[src/rtl/rgbw_fader_pkg.sv]
// Shared constants and state encoding for the RGBW duty-word fader.
package rgbw_fader_pkg;
  localparam int CH_NUM = 4;
  localparam int DW     = 8;
  localparam int DIVW   = 16;

  typedef enum logic {
    IDLE = 1'b0,
    FADE = 1'b1
  } state_t;
endpackage

[src/rtl/rgbw_fader_if.sv]
// Load/target/duty bundle between a fade controller and the fader.
interface rgbw_fader_if;
  import rgbw_fader_pkg::*;

  logic            load;
  logic            ready;
  logic            busy;
  logic            done;
  logic [DW-1:0]   tgt0;
  logic [DW-1:0]   tgt1;
  logic [DW-1:0]   tgt2;
  logic [DW-1:0]   tgt3;
  logic [DIVW-1:0] step_div;
  logic [DW-1:0]   duty0;
  logic [DW-1:0]   duty1;
  logic [DW-1:0]   duty2;
  logic [DW-1:0]   duty3;

  modport master (
    output load, tgt0, tgt1, tgt2, tgt3, step_div,
    input  ready, busy, done, duty0, duty1, duty2, duty3
  );

  modport slave (
    input  load, tgt0, tgt1, tgt2, tgt3, step_div,
    output ready, busy, done, duty0, duty1, duty2, duty3
  );
endinterface

[src/rtl/rgbw_fader_channel.sv]
// One fader lane: duty register chasing a latched target by one LSB per step.
module fader_channel #(
  parameter int W = 8
) (
  input  logic         clk,
  input  logic         reset,
  input  logic         i_load,
  input  logic         i_step,
  input  logic [W-1:0] i_tgt,
  output logic [W-1:0] o_duty,
  output logic         o_at_target_next
);
  localparam logic [W-1:0] ONE = W'(1);

  logic [W-1:0] r_duty;
  logic [W-1:0] r_tgt;
  logic [W-1:0] w_duty_next;

  // Movement is always toward the target, so +1/-1 can never wrap.
  always_comb begin
    w_duty_next = r_duty;
    if (r_duty < r_tgt)
      w_duty_next = r_duty + ONE;
    else if (r_duty > r_tgt)
      w_duty_next = r_duty - ONE;
  end

  always_ff @(posedge clk or posedge reset) begin
    if (reset) begin
      r_duty <= '0;
      r_tgt  <= '0;
    end else begin
      if (i_load)
        r_tgt <= i_tgt;
      if (i_step)
        r_duty <= w_duty_next;
    end
  end

  assign o_duty           = r_duty;
  assign o_at_target_next = (w_duty_next == r_tgt);
endmodule

[src/rtl/rgbw_fader.sv]
// RGBW fader: latches targets on load, then steps four duty words toward them.
module rgbw_fader
  import rgbw_fader_pkg::*;
(
  input logic          clk,
  input logic          reset,
  input logic          clk_half,
  rgbw_fader_if.slave  bus
);
  localparam logic [DIVW-1:0] CNT_ONE = DIVW'(1);

  state_t            r_state;
  state_t            w_state_next;
  logic [DIVW-1:0]   r_cnt;
  logic [DIVW-1:0]   r_div;
  logic              r_done;
  logic              w_en;
  logic              w_accept;
  logic              w_tick;
  logic              w_finish;
  logic              w_ready;
  logic              w_busy;
  logic [CH_NUM-1:0] w_at;
  logic [DW-1:0]     w_tgt  [CH_NUM];
  logic [DW-1:0]     w_duty [CH_NUM];

  assign w_en     = ~clk_half;
  assign w_accept = w_en && (r_state == IDLE) && bus.load;
  assign w_tick   = w_en && (r_state == FADE) && (r_cnt == r_div);
  assign w_finish = w_tick && (&w_at);

  always_comb begin
    w_state_next = r_state;
    w_ready      = 1'b0;
    w_busy       = 1'b0;
    case (r_state)
      IDLE: begin
        w_ready = 1'b1;
        if (w_accept)
          w_state_next = FADE;
      end
      FADE: begin
        w_busy = 1'b1;
        if (w_finish)
          w_state_next = IDLE;
      end
      default: w_state_next = IDLE;
    endcase
  end

  // Every register holds on clk_half-high edges so this block tracks the PWM stage.
  always_ff @(posedge clk or posedge reset) begin
    if (reset) begin
      r_state <= IDLE;
      r_cnt   <= '0;
      r_div   <= '0;
      r_done  <= 1'b0;
    end else if (w_en) begin
      r_state <= w_state_next;
      r_done  <= w_finish;
      if (w_accept) begin
        r_div <= bus.step_div;
        r_cnt <= '0;
      end else if (r_state == FADE) begin
        r_cnt <= w_tick ? '0 : r_cnt + CNT_ONE;
      end
    end
  end

  assign w_tgt[0] = bus.tgt0;
  assign w_tgt[1] = bus.tgt1;
  assign w_tgt[2] = bus.tgt2;
  assign w_tgt[3] = bus.tgt3;

  for (genvar g = 0; g < CH_NUM; g++) begin : g_ch
    fader_channel #(.W(DW)) u_ch (
      .clk              (clk),
      .reset            (reset),
      .i_load           (w_accept),
      .i_step           (w_tick),
      .i_tgt            (w_tgt[g]),
      .o_duty           (w_duty[g]),
      .o_at_target_next (w_at[g])
    );
  end

  assign bus.duty0 = w_duty[0];
  assign bus.duty1 = w_duty[1];
  assign bus.duty2 = w_duty[2];
  assign bus.duty3 = w_duty[3];
  assign bus.ready = w_ready;
  assign bus.busy  = w_busy;
  assign bus.done  = r_done;
endmodule

[src/flat_wrapper.sv]
// flat-port wrapper written by rule: the top's interface ports become plain ports
module rgbw_fader_flat import rgbw_fader_pkg::*;
  (clk, reset, clk_half, bus_load, bus_tgt0, bus_tgt1, bus_tgt2, bus_tgt3, bus_step_div, bus_ready, bus_busy, bus_done, bus_duty0, bus_duty1, bus_duty2, bus_duty3);
  rgbw_fader_if bus_i ();
  input logic clk;
  input logic reset;
  input logic clk_half;
  input wire logic [$bits(bus_i.load)-1:0] bus_load;
  input wire logic [$bits(bus_i.tgt0)-1:0] bus_tgt0;
  input wire logic [$bits(bus_i.tgt1)-1:0] bus_tgt1;
  input wire logic [$bits(bus_i.tgt2)-1:0] bus_tgt2;
  input wire logic [$bits(bus_i.tgt3)-1:0] bus_tgt3;
  input wire logic [$bits(bus_i.step_div)-1:0] bus_step_div;
  output wire logic [$bits(bus_i.ready)-1:0] bus_ready;
  output wire logic [$bits(bus_i.busy)-1:0] bus_busy;
  output wire logic [$bits(bus_i.done)-1:0] bus_done;
  output wire logic [$bits(bus_i.duty0)-1:0] bus_duty0;
  output wire logic [$bits(bus_i.duty1)-1:0] bus_duty1;
  output wire logic [$bits(bus_i.duty2)-1:0] bus_duty2;
  output wire logic [$bits(bus_i.duty3)-1:0] bus_duty3;
  assign bus_i.load = bus_load;
  assign bus_i.tgt0 = bus_tgt0;
  assign bus_i.tgt1 = bus_tgt1;
  assign bus_i.tgt2 = bus_tgt2;
  assign bus_i.tgt3 = bus_tgt3;
  assign bus_i.step_div = bus_step_div;
  assign bus_ready = bus_i.ready;
  assign bus_busy = bus_i.busy;
  assign bus_done = bus_i.done;
  assign bus_duty0 = bus_i.duty0;
  assign bus_duty1 = bus_i.duty1;
  assign bus_duty2 = bus_i.duty2;
  assign bus_duty3 = bus_i.duty3;
  rgbw_fader u_core (.clk(clk), .reset(reset), .clk_half(clk_half), .bus(bus_i));
endmodule
[config.mk]
export PLATFORM = asap7
export DESIGN_NAME = rgbw_fader_flat
export DESIGN_NICKNAME = d
export VERILOG_FILES = /design/src/rtl/rgbw_fader_pkg.sv /design/src/rtl/rgbw_fader_if.sv /design/src/rtl/rgbw_fader_channel.sv /design/src/rtl/rgbw_fader.sv /design/src/flat_wrapper.sv
export SDC_FILE = /design/constraint.sdc
export NUM_CORES = 1
export LEC_CHECK = 0
export ABC_CLOCK_PERIOD_IN_PS = 510
export BUFFER_PORTS_ARGS = -buffer_cell BUFx2_ASAP7_75t_R
export CAP_MARGIN = 0
export CORE_MARGIN = 1.2
export CORE_UTILIZATION = 27
export CORNER = TC
export DETAILED_ROUTE_END_ITERATION = 7
export HOLD_SLACK_MARGIN = 10.0
export SLEW_MARGIN = 20
export SYNTH_ARGS = -nofsm -noshare
export SYNTH_HDL_FRONTEND = slang
export SYNTH_SLANG_ARGS = --single-unit
[constraint.sdc]
# times in ps, capacitances in fF
create_clock -name clk -period 510 [get_ports clk]
set_input_delay 102 -clock clk [delete_from_list [all_inputs] [get_ports clk]]
set_output_delay 102 -clock clk [all_outputs]
set_load 2 [all_outputs]
==> results.tsv, run 1 <==
metric	value	unit
post-route cell area	115	um^2
Setup crit end kind	register	
vias in the first global route	6197	
Async S/R FF share, synth	1.00	
Required @ worst endpoint	566	ps
Worst Hold Path Cells	2	
post-CTS resize count	0	
total number of vias	6724	
residual DRC count	0	
post-synthesis xor/xnor area fraction	0.160	
arrival time at the worst endpoint	519	ps
status	completed	
Worst Skew	6.18	ps
combinational family with the most area after synthesis	simple AND/OR/NAND/NOR gates	
count leader, synth	DFFASRHQNx1	
total die area	466	um^2
Hold Crit Class	in -> reg	
htree depth	3	
clock-pin slew on the worst setup and hold paths	33	ps
Adder-Cell Fraction of Synth Area	0.00264	
synth cell count leaders	DFFASRHQNx1, XNOR2x2, NAND2x1, OA21x2, INVx1	
largest cells by area after synthesis	DFFASRHQNx1, XNOR2x2, OA21x2	
final hold vios	0	
LEAKAGE	0.0889	uW
DR iter-0 viols	92	
setup TNS	0	ps
register area share after synthesis	0.374	
Max clock buf depth	2	
Final Max Tran Viols	0	
Mean Syn Cell Area	0.146	um^2
synth-to-layout area growth	15.3	%
PwrDens	4380	nW/um^2
Ys Warns	1	
total CTS buffers	9	
num ports	87	
Port Buffers	86	
worst hold start	bus_step_div[6]	
pin count of the biggest net entering global routing	80	
first-pass GRT wire length	3290	um
share of the synthesized area in the top cell type	0.374	
starting density of the core	0.275	
Clock Latency Late Sink	72	ps
Rel. slew slack	0.241	
height of the chip	21.6	um
library cells used by synthesis	45	
drt total wl	2130	um
Period Utilization, post-route	0.908	
placed cell areas	113	um^2
Reg area	37.1	um^2
Reg2Reg Setup Slack	47	ps
CP Class	reg -> reg	
final setup violation count	0	
Critical R2R Launch	u_core.g_ch[2].u_ch.o_duty[5]	
mapped cell area	99.5	um^2
Post-Syn Instances	683	
Setup crit start kind	register	
R2R Path End	u_core.bus.done	
fraction of layout instances using a drive strength above 1	0.422	
CTS root buf	BUFx4	
DRT Pass-1 Iters	3	
setup bufs post-CTS	0	
post-layout util	0.317	
Hold EP	u_core.r_div[6]	
Core Box Area	361	um^2
Fillers	1679	
fin nets	910	
vias per cell	6.70	
# diodes	0	
Die Wd	21.6	um
Worst Path Max Fanout	12	
flops & latches, synth	98	
Top FF cell, synth	DFFASRHQNx1	
Avg WL per Cell	2.12	um
RSZ-0062 raised after global routing	false	
DP HPWL	1640	um
routability cong.	0.561	
All-Layer GR Usage	0.0559	
Routed Antenna Nets	0	
row count	70	
post-synthesis simple-gate area fraction	0.214	
CTS tree	done	
worst reg2reg path depth	10	
slew at the pin closest to its max-slew limit	243	ps
fmax	2.16	GHz
clk sinks	98	
post-route minimum period	463	ps
gr ovfl total	0	
Peak supply drop	0.00155	V
Max Cap Viol	0	
Synth area leader	DFFASRHQNx1	
CTS hold repair buffers	0	
area of the multi-input gates	57.3	um^2
post-synthesis compound-gate area fraction	0.200	
## state kept, by name, summed over array words and instances (netlist names)
name	count
u_core.g_ch.u_ch.o_duty	32
u_core.g_ch.u_ch.r_tgt	32
u_core.r_cnt	16
u_core.r_div	16
u_core.bus.done	1
u_core.r_state	1
## logic make-up (layout without fill, tap and decap cells)
family,Yosys count,after routing
other,1,98
xor gates and xnor gates,99,99
AOI/OAI and AO/OA,167,167
buffers and inverters,85,168
DFF,98,98
adders and majority gates,2,2
and+or+nand+nor,231,231
## per-stage QoR
stage / hold slack [ps] / setup slack, ps / cells / total power [uW]
6_report: 46.6 / 47.1 / 1003 / 503
3_5_place_dp: 66.6 / 56.6 / 987 / 371
3_3_place_gp: 66.8 / 60.0 / 987 / 371
4_1_cts: 43.6 / 50.2 / 1003 / 508
2_1_floorplan: 60.7 / 66.8 / 780 / 349
5_1_grt: 39.4 / 36.8 / 1003 / 522
## worst max-delay path: stages (launching register included)
cell,delay (ps)
DFFASRHQNx1,91
INVx1,31
AO22x1,33
OA211x2,39
AO211x2,44
AND4x1,42
AO32x1,43
AOI221x1,16
AND5x1,43
AND4x1,37
AO22x2,26
## routing by layer
layer	GRT usage	routed length [um]	up-vias
M7	0	0	-
M6	0	0	0
M5	0.0145	63	0
M4	0.0220	164	59
M3	0.105	996	273
M2	0.132	905	3816
M1	-	-	2576
## area by class of cell
type                    instances  area share
clock buffers                  10     0.00979
clock inverters                 6     0.00788
inverters                      55      0.0217
multi-input cells             499       0.500
flip-flops and latches         98       0.324
well taps                     140      0.0356
tie cells                      98      0.0374
repair buffers                 97      0.0641
## how the worst max path moves through the flow
stage                                   from              end  slack, ps  cells after the start
2_1_floorplan   u_core.g_ch[3].u_ch.r_tgt[6]  u_core.bus.done         67                     11
3_3_place_gp   u_core.g_ch[3].u_ch.o_duty[3]  u_core.bus.done         60                     11
3_5_place_dp   u_core.g_ch[2].u_ch.o_duty[5]  u_core.bus.done         57                     10
4_1_cts        u_core.g_ch[2].u_ch.o_duty[5]  u_core.bus.done         50                     10
5_1_grt        u_core.g_ch[2].u_ch.o_duty[5]  u_core.bus.done         37                     10
6_report       u_core.g_ch[2].u_ch.o_duty[5]  u_core.bus.done         47                     10
## power by group
part / switching (uW) / internal (uW)
Combinational: 58.1 / 70.8
Sequential: 24.9 / 211
Clock: 89.2 / 48.8
## layout by cell type, fill, tap and decap left out, types with 3 or more instances in the layout
cell type     n
BUFx4         9
BUFx2        86
DFFASRHQNx1  98
OR2x2        18
XOR2x2       19
OR4x1         7
INVx2         4
NOR2x1       27
NAND2x1      71
NOR3x1        4
BUFx3         9
AOI21x1       5
NAND3x1       4
OR5x1         3
AO22x1       13
AOI22x1       5
AO21x1       25
OA211x2       5
AND4x1       14
AND2x2       37
TIEHIx1      98
OAI21x1       9
XNOR2x2      79
AOI211x1      6
OA22x2        5
OR3x1        24
OA21x2       67
AO211x2       5
AND3x1       20
AO32x1        9
INVx1        50
Power figures use the tool's default switching activity.
==> run 2: changes to the inputs <==
Settings changed: PLACE_DENSITY_LB_ADDON from default to 0.2.
==> results.tsv, run 2 (synthesis gave the netlist of run 1 again) <==
metric	value	unit	change
Max Cap Viol	0		unchanged
synth-to-layout area growth	15.7	%	was 15.3%
gr ovfl total	0		unchanged
Critical R2R Launch	u_core.g_ch[3].u_ch.o_duty[3]		was u_core.g_ch[2].u_ch.o_duty[5]
vias in the first global route	6055		was 6197
Avg WL per Cell	2.24	um	was 2.12 um
Period Utilization, post-route	0.908		about the same
Core Box Area	361	um^2	unchanged
commonest non-fill, non-tap cells in the layout	DFFASRHQNx1, TIEHIx1, BUFx2		unchanged
Peak supply drop	0.00195	V	was 0.00155 V
first-pass GRT wire length	3410	um	was 3290 um
vias per cell	6.71		was 6.70
# diodes	0		unchanged
routability cong.	0.542		was 0.561
Required @ worst endpoint	565	ps	was 566 ps
Reg2Reg Setup Slack	47	ps	about the same
LEAKAGE	0.0897	uW	was 0.0889 uW
starting density of the core	0.275		unchanged
post-route minimum period	463	ps	about the same
cell chain of the critical path	XNOR2x1 > AND2x2 > AO32x2 > AO21x1 > BUFx3 > AO21x1 > AO32x1 > NOR3x1 > AND5x1 > AND4x1 > AO22x2		was INVx1 > AO22x1 > OA211x2 > AO211x2 > AND4x1 > AO32x1 > AOI221x1 > AND5x1 > AND4x1 > AO22x2
setup TNS	0	ps	unchanged
total number of vias	6739		was 6724
crit-path max cell delay	90	ps	was 91 ps
RSZ-0062 raised after global routing	false		unchanged
CTS hold repair buffers	0		unchanged
status	completed		unchanged
pin count of the biggest net entering global routing	99		was 80
residual DRC count	0		unchanged
worst reg2reg path depth	11		was 10
Final Non-Filler Cells	1004		was 1003
Setup crit end kind	register		unchanged
Hold Crit Class	in -> async		was in -> reg
fmax	2.16	GHz	about the same
clock-pin slew on the worst setup and hold paths	29	ps	was 33 ps
total CTS buffers	9		unchanged
htree depth	3		unchanged
WP buf/inv	1		unchanged
fraction of layout instances using a drive strength above 1	0.422		about the same
Port Buffers	86		unchanged
num ports	87		unchanged
Worst Skew	5.41	ps	was 6.18 ps
GR Util M3	0.116		was 0.105
Die Wd	21.6	um	unchanged
DR iter-0 viols	137		was 92
clk sinks	98		unchanged
Routed Antenna Nets	0		unchanged
All-Layer GR Usage	0.0594		was 0.0559
Worst Setup SP	u_core.g_ch[3].u_ch.o_duty[3]		was u_core.g_ch[2].u_ch.o_duty[5]
CP Class	reg -> reg		unchanged
CTS root buf	BUFx4		unchanged
placed cells	985		was 987
row count	70		unchanged
DP HPWL	1720	um	was 1640 um
most frequent CP cell	AO21x1		was AND4x1
GRT Max-Usage Layer	M2		unchanged
final setup violation count	0		unchanged
final hold vios	0		unchanged
Fillers	1743		was 1679
CP top delay family	compound AO/OA/AOI/OAI gates		unchanged
setup bufs post-CTS	0		unchanged
Final Max Tran Viols	0		unchanged
post-CTS resize count	0		unchanged
slew at the pin closest to its max-slew limit	201	ps	was 243 ps
M4 usage	0.0195		was 0.0220
Rel. slew slack	0.372		was 0.241
Clock Latency Late Sink	70	ps	was 72 ps
fin nets	911		was 910
Max clock buf depth	2		unchanged
height of the chip	21.6	um	unchanged
R2R Path End	u_core.bus.done		unchanged
DRT Pass-1 Iters	3		unchanged
total die area	466	um^2	unchanged
PwrDens	4340	nW/um^2	was 4380 nW/um^2
Setup crit start kind	register		unchanged
Worst Path Max Fanout	7		was 12
arrival time at the worst endpoint	518	ps	was 519 ps
slowest stage cell, crit path	DFFASRHQNx1		unchanged
drt total wl	2250	um	was 2130 um
CTS tree	done		unchanged
M2 usage	0.139		was 0.132
## run 2: tightest hold or removal path, stage by stage
cell,delay (ps)
BUFx2,17
INVx3,7
BUFx16f,20
## run 2: final cells by class
type	count	area [um^2]	share of cell area
inverters	55	2.49	0.0217
tie cells	98	4.29	0.0372
flip-flops and latches	98	37.1	0.323
well taps	140	4.08	0.0355
repair buffers	98	8.08	0.0702
clock buffers	13	1.44	0.0125
clock inverters	3	0.262	0.00228
multi-input cells	499	57.3	0.498
## run 2: metal layers
layer	routed length, um	share of wire
M7	0	0
M6	0	0
M5	61	0.027
M4	137	0.061
M3	1090	0.48
M2	966	0.43
## run 2: metrics by stage
step	total power (uW)	util	hold slack (ps)	setup slack (ps)	cell area, um^2
2_1_floorplan	349	-	60.7	66.8	104
3_3_place_gp	373	0.311	65.6	54.5	112
3_5_place_dp	372	0.311	65.7	50.6	112
4_1_cts	504	0.316	44.5	45.9	114
5_1_grt	521	0.319	39.2	32.6	115
6_report	499	0.319	46.2	46.8	115
## run 2: how the worst max path moves through the flow
| stage | to | slack (ps) | cells past startpoint |
|---|---|---|---|
| floorplan | u_core.bus.done | 67 | 11 |
| global placement | u_core.bus.done | 54 | 10 |
| detailed placement | u_core.bus.done | 51 | 11 |
| CTS | u_core.bus.done | 46 | 11 |
| global route | u_core.bus.done | 33 | 11 |
| finish | u_core.bus.done | 47 | 11 |
## run 2: where the power goes
part           switching [uW]  internal, uW  total [uW]
clock network            78.6          53.4         132
registers                24.8           211         236
logic                    58.9          72.7         132
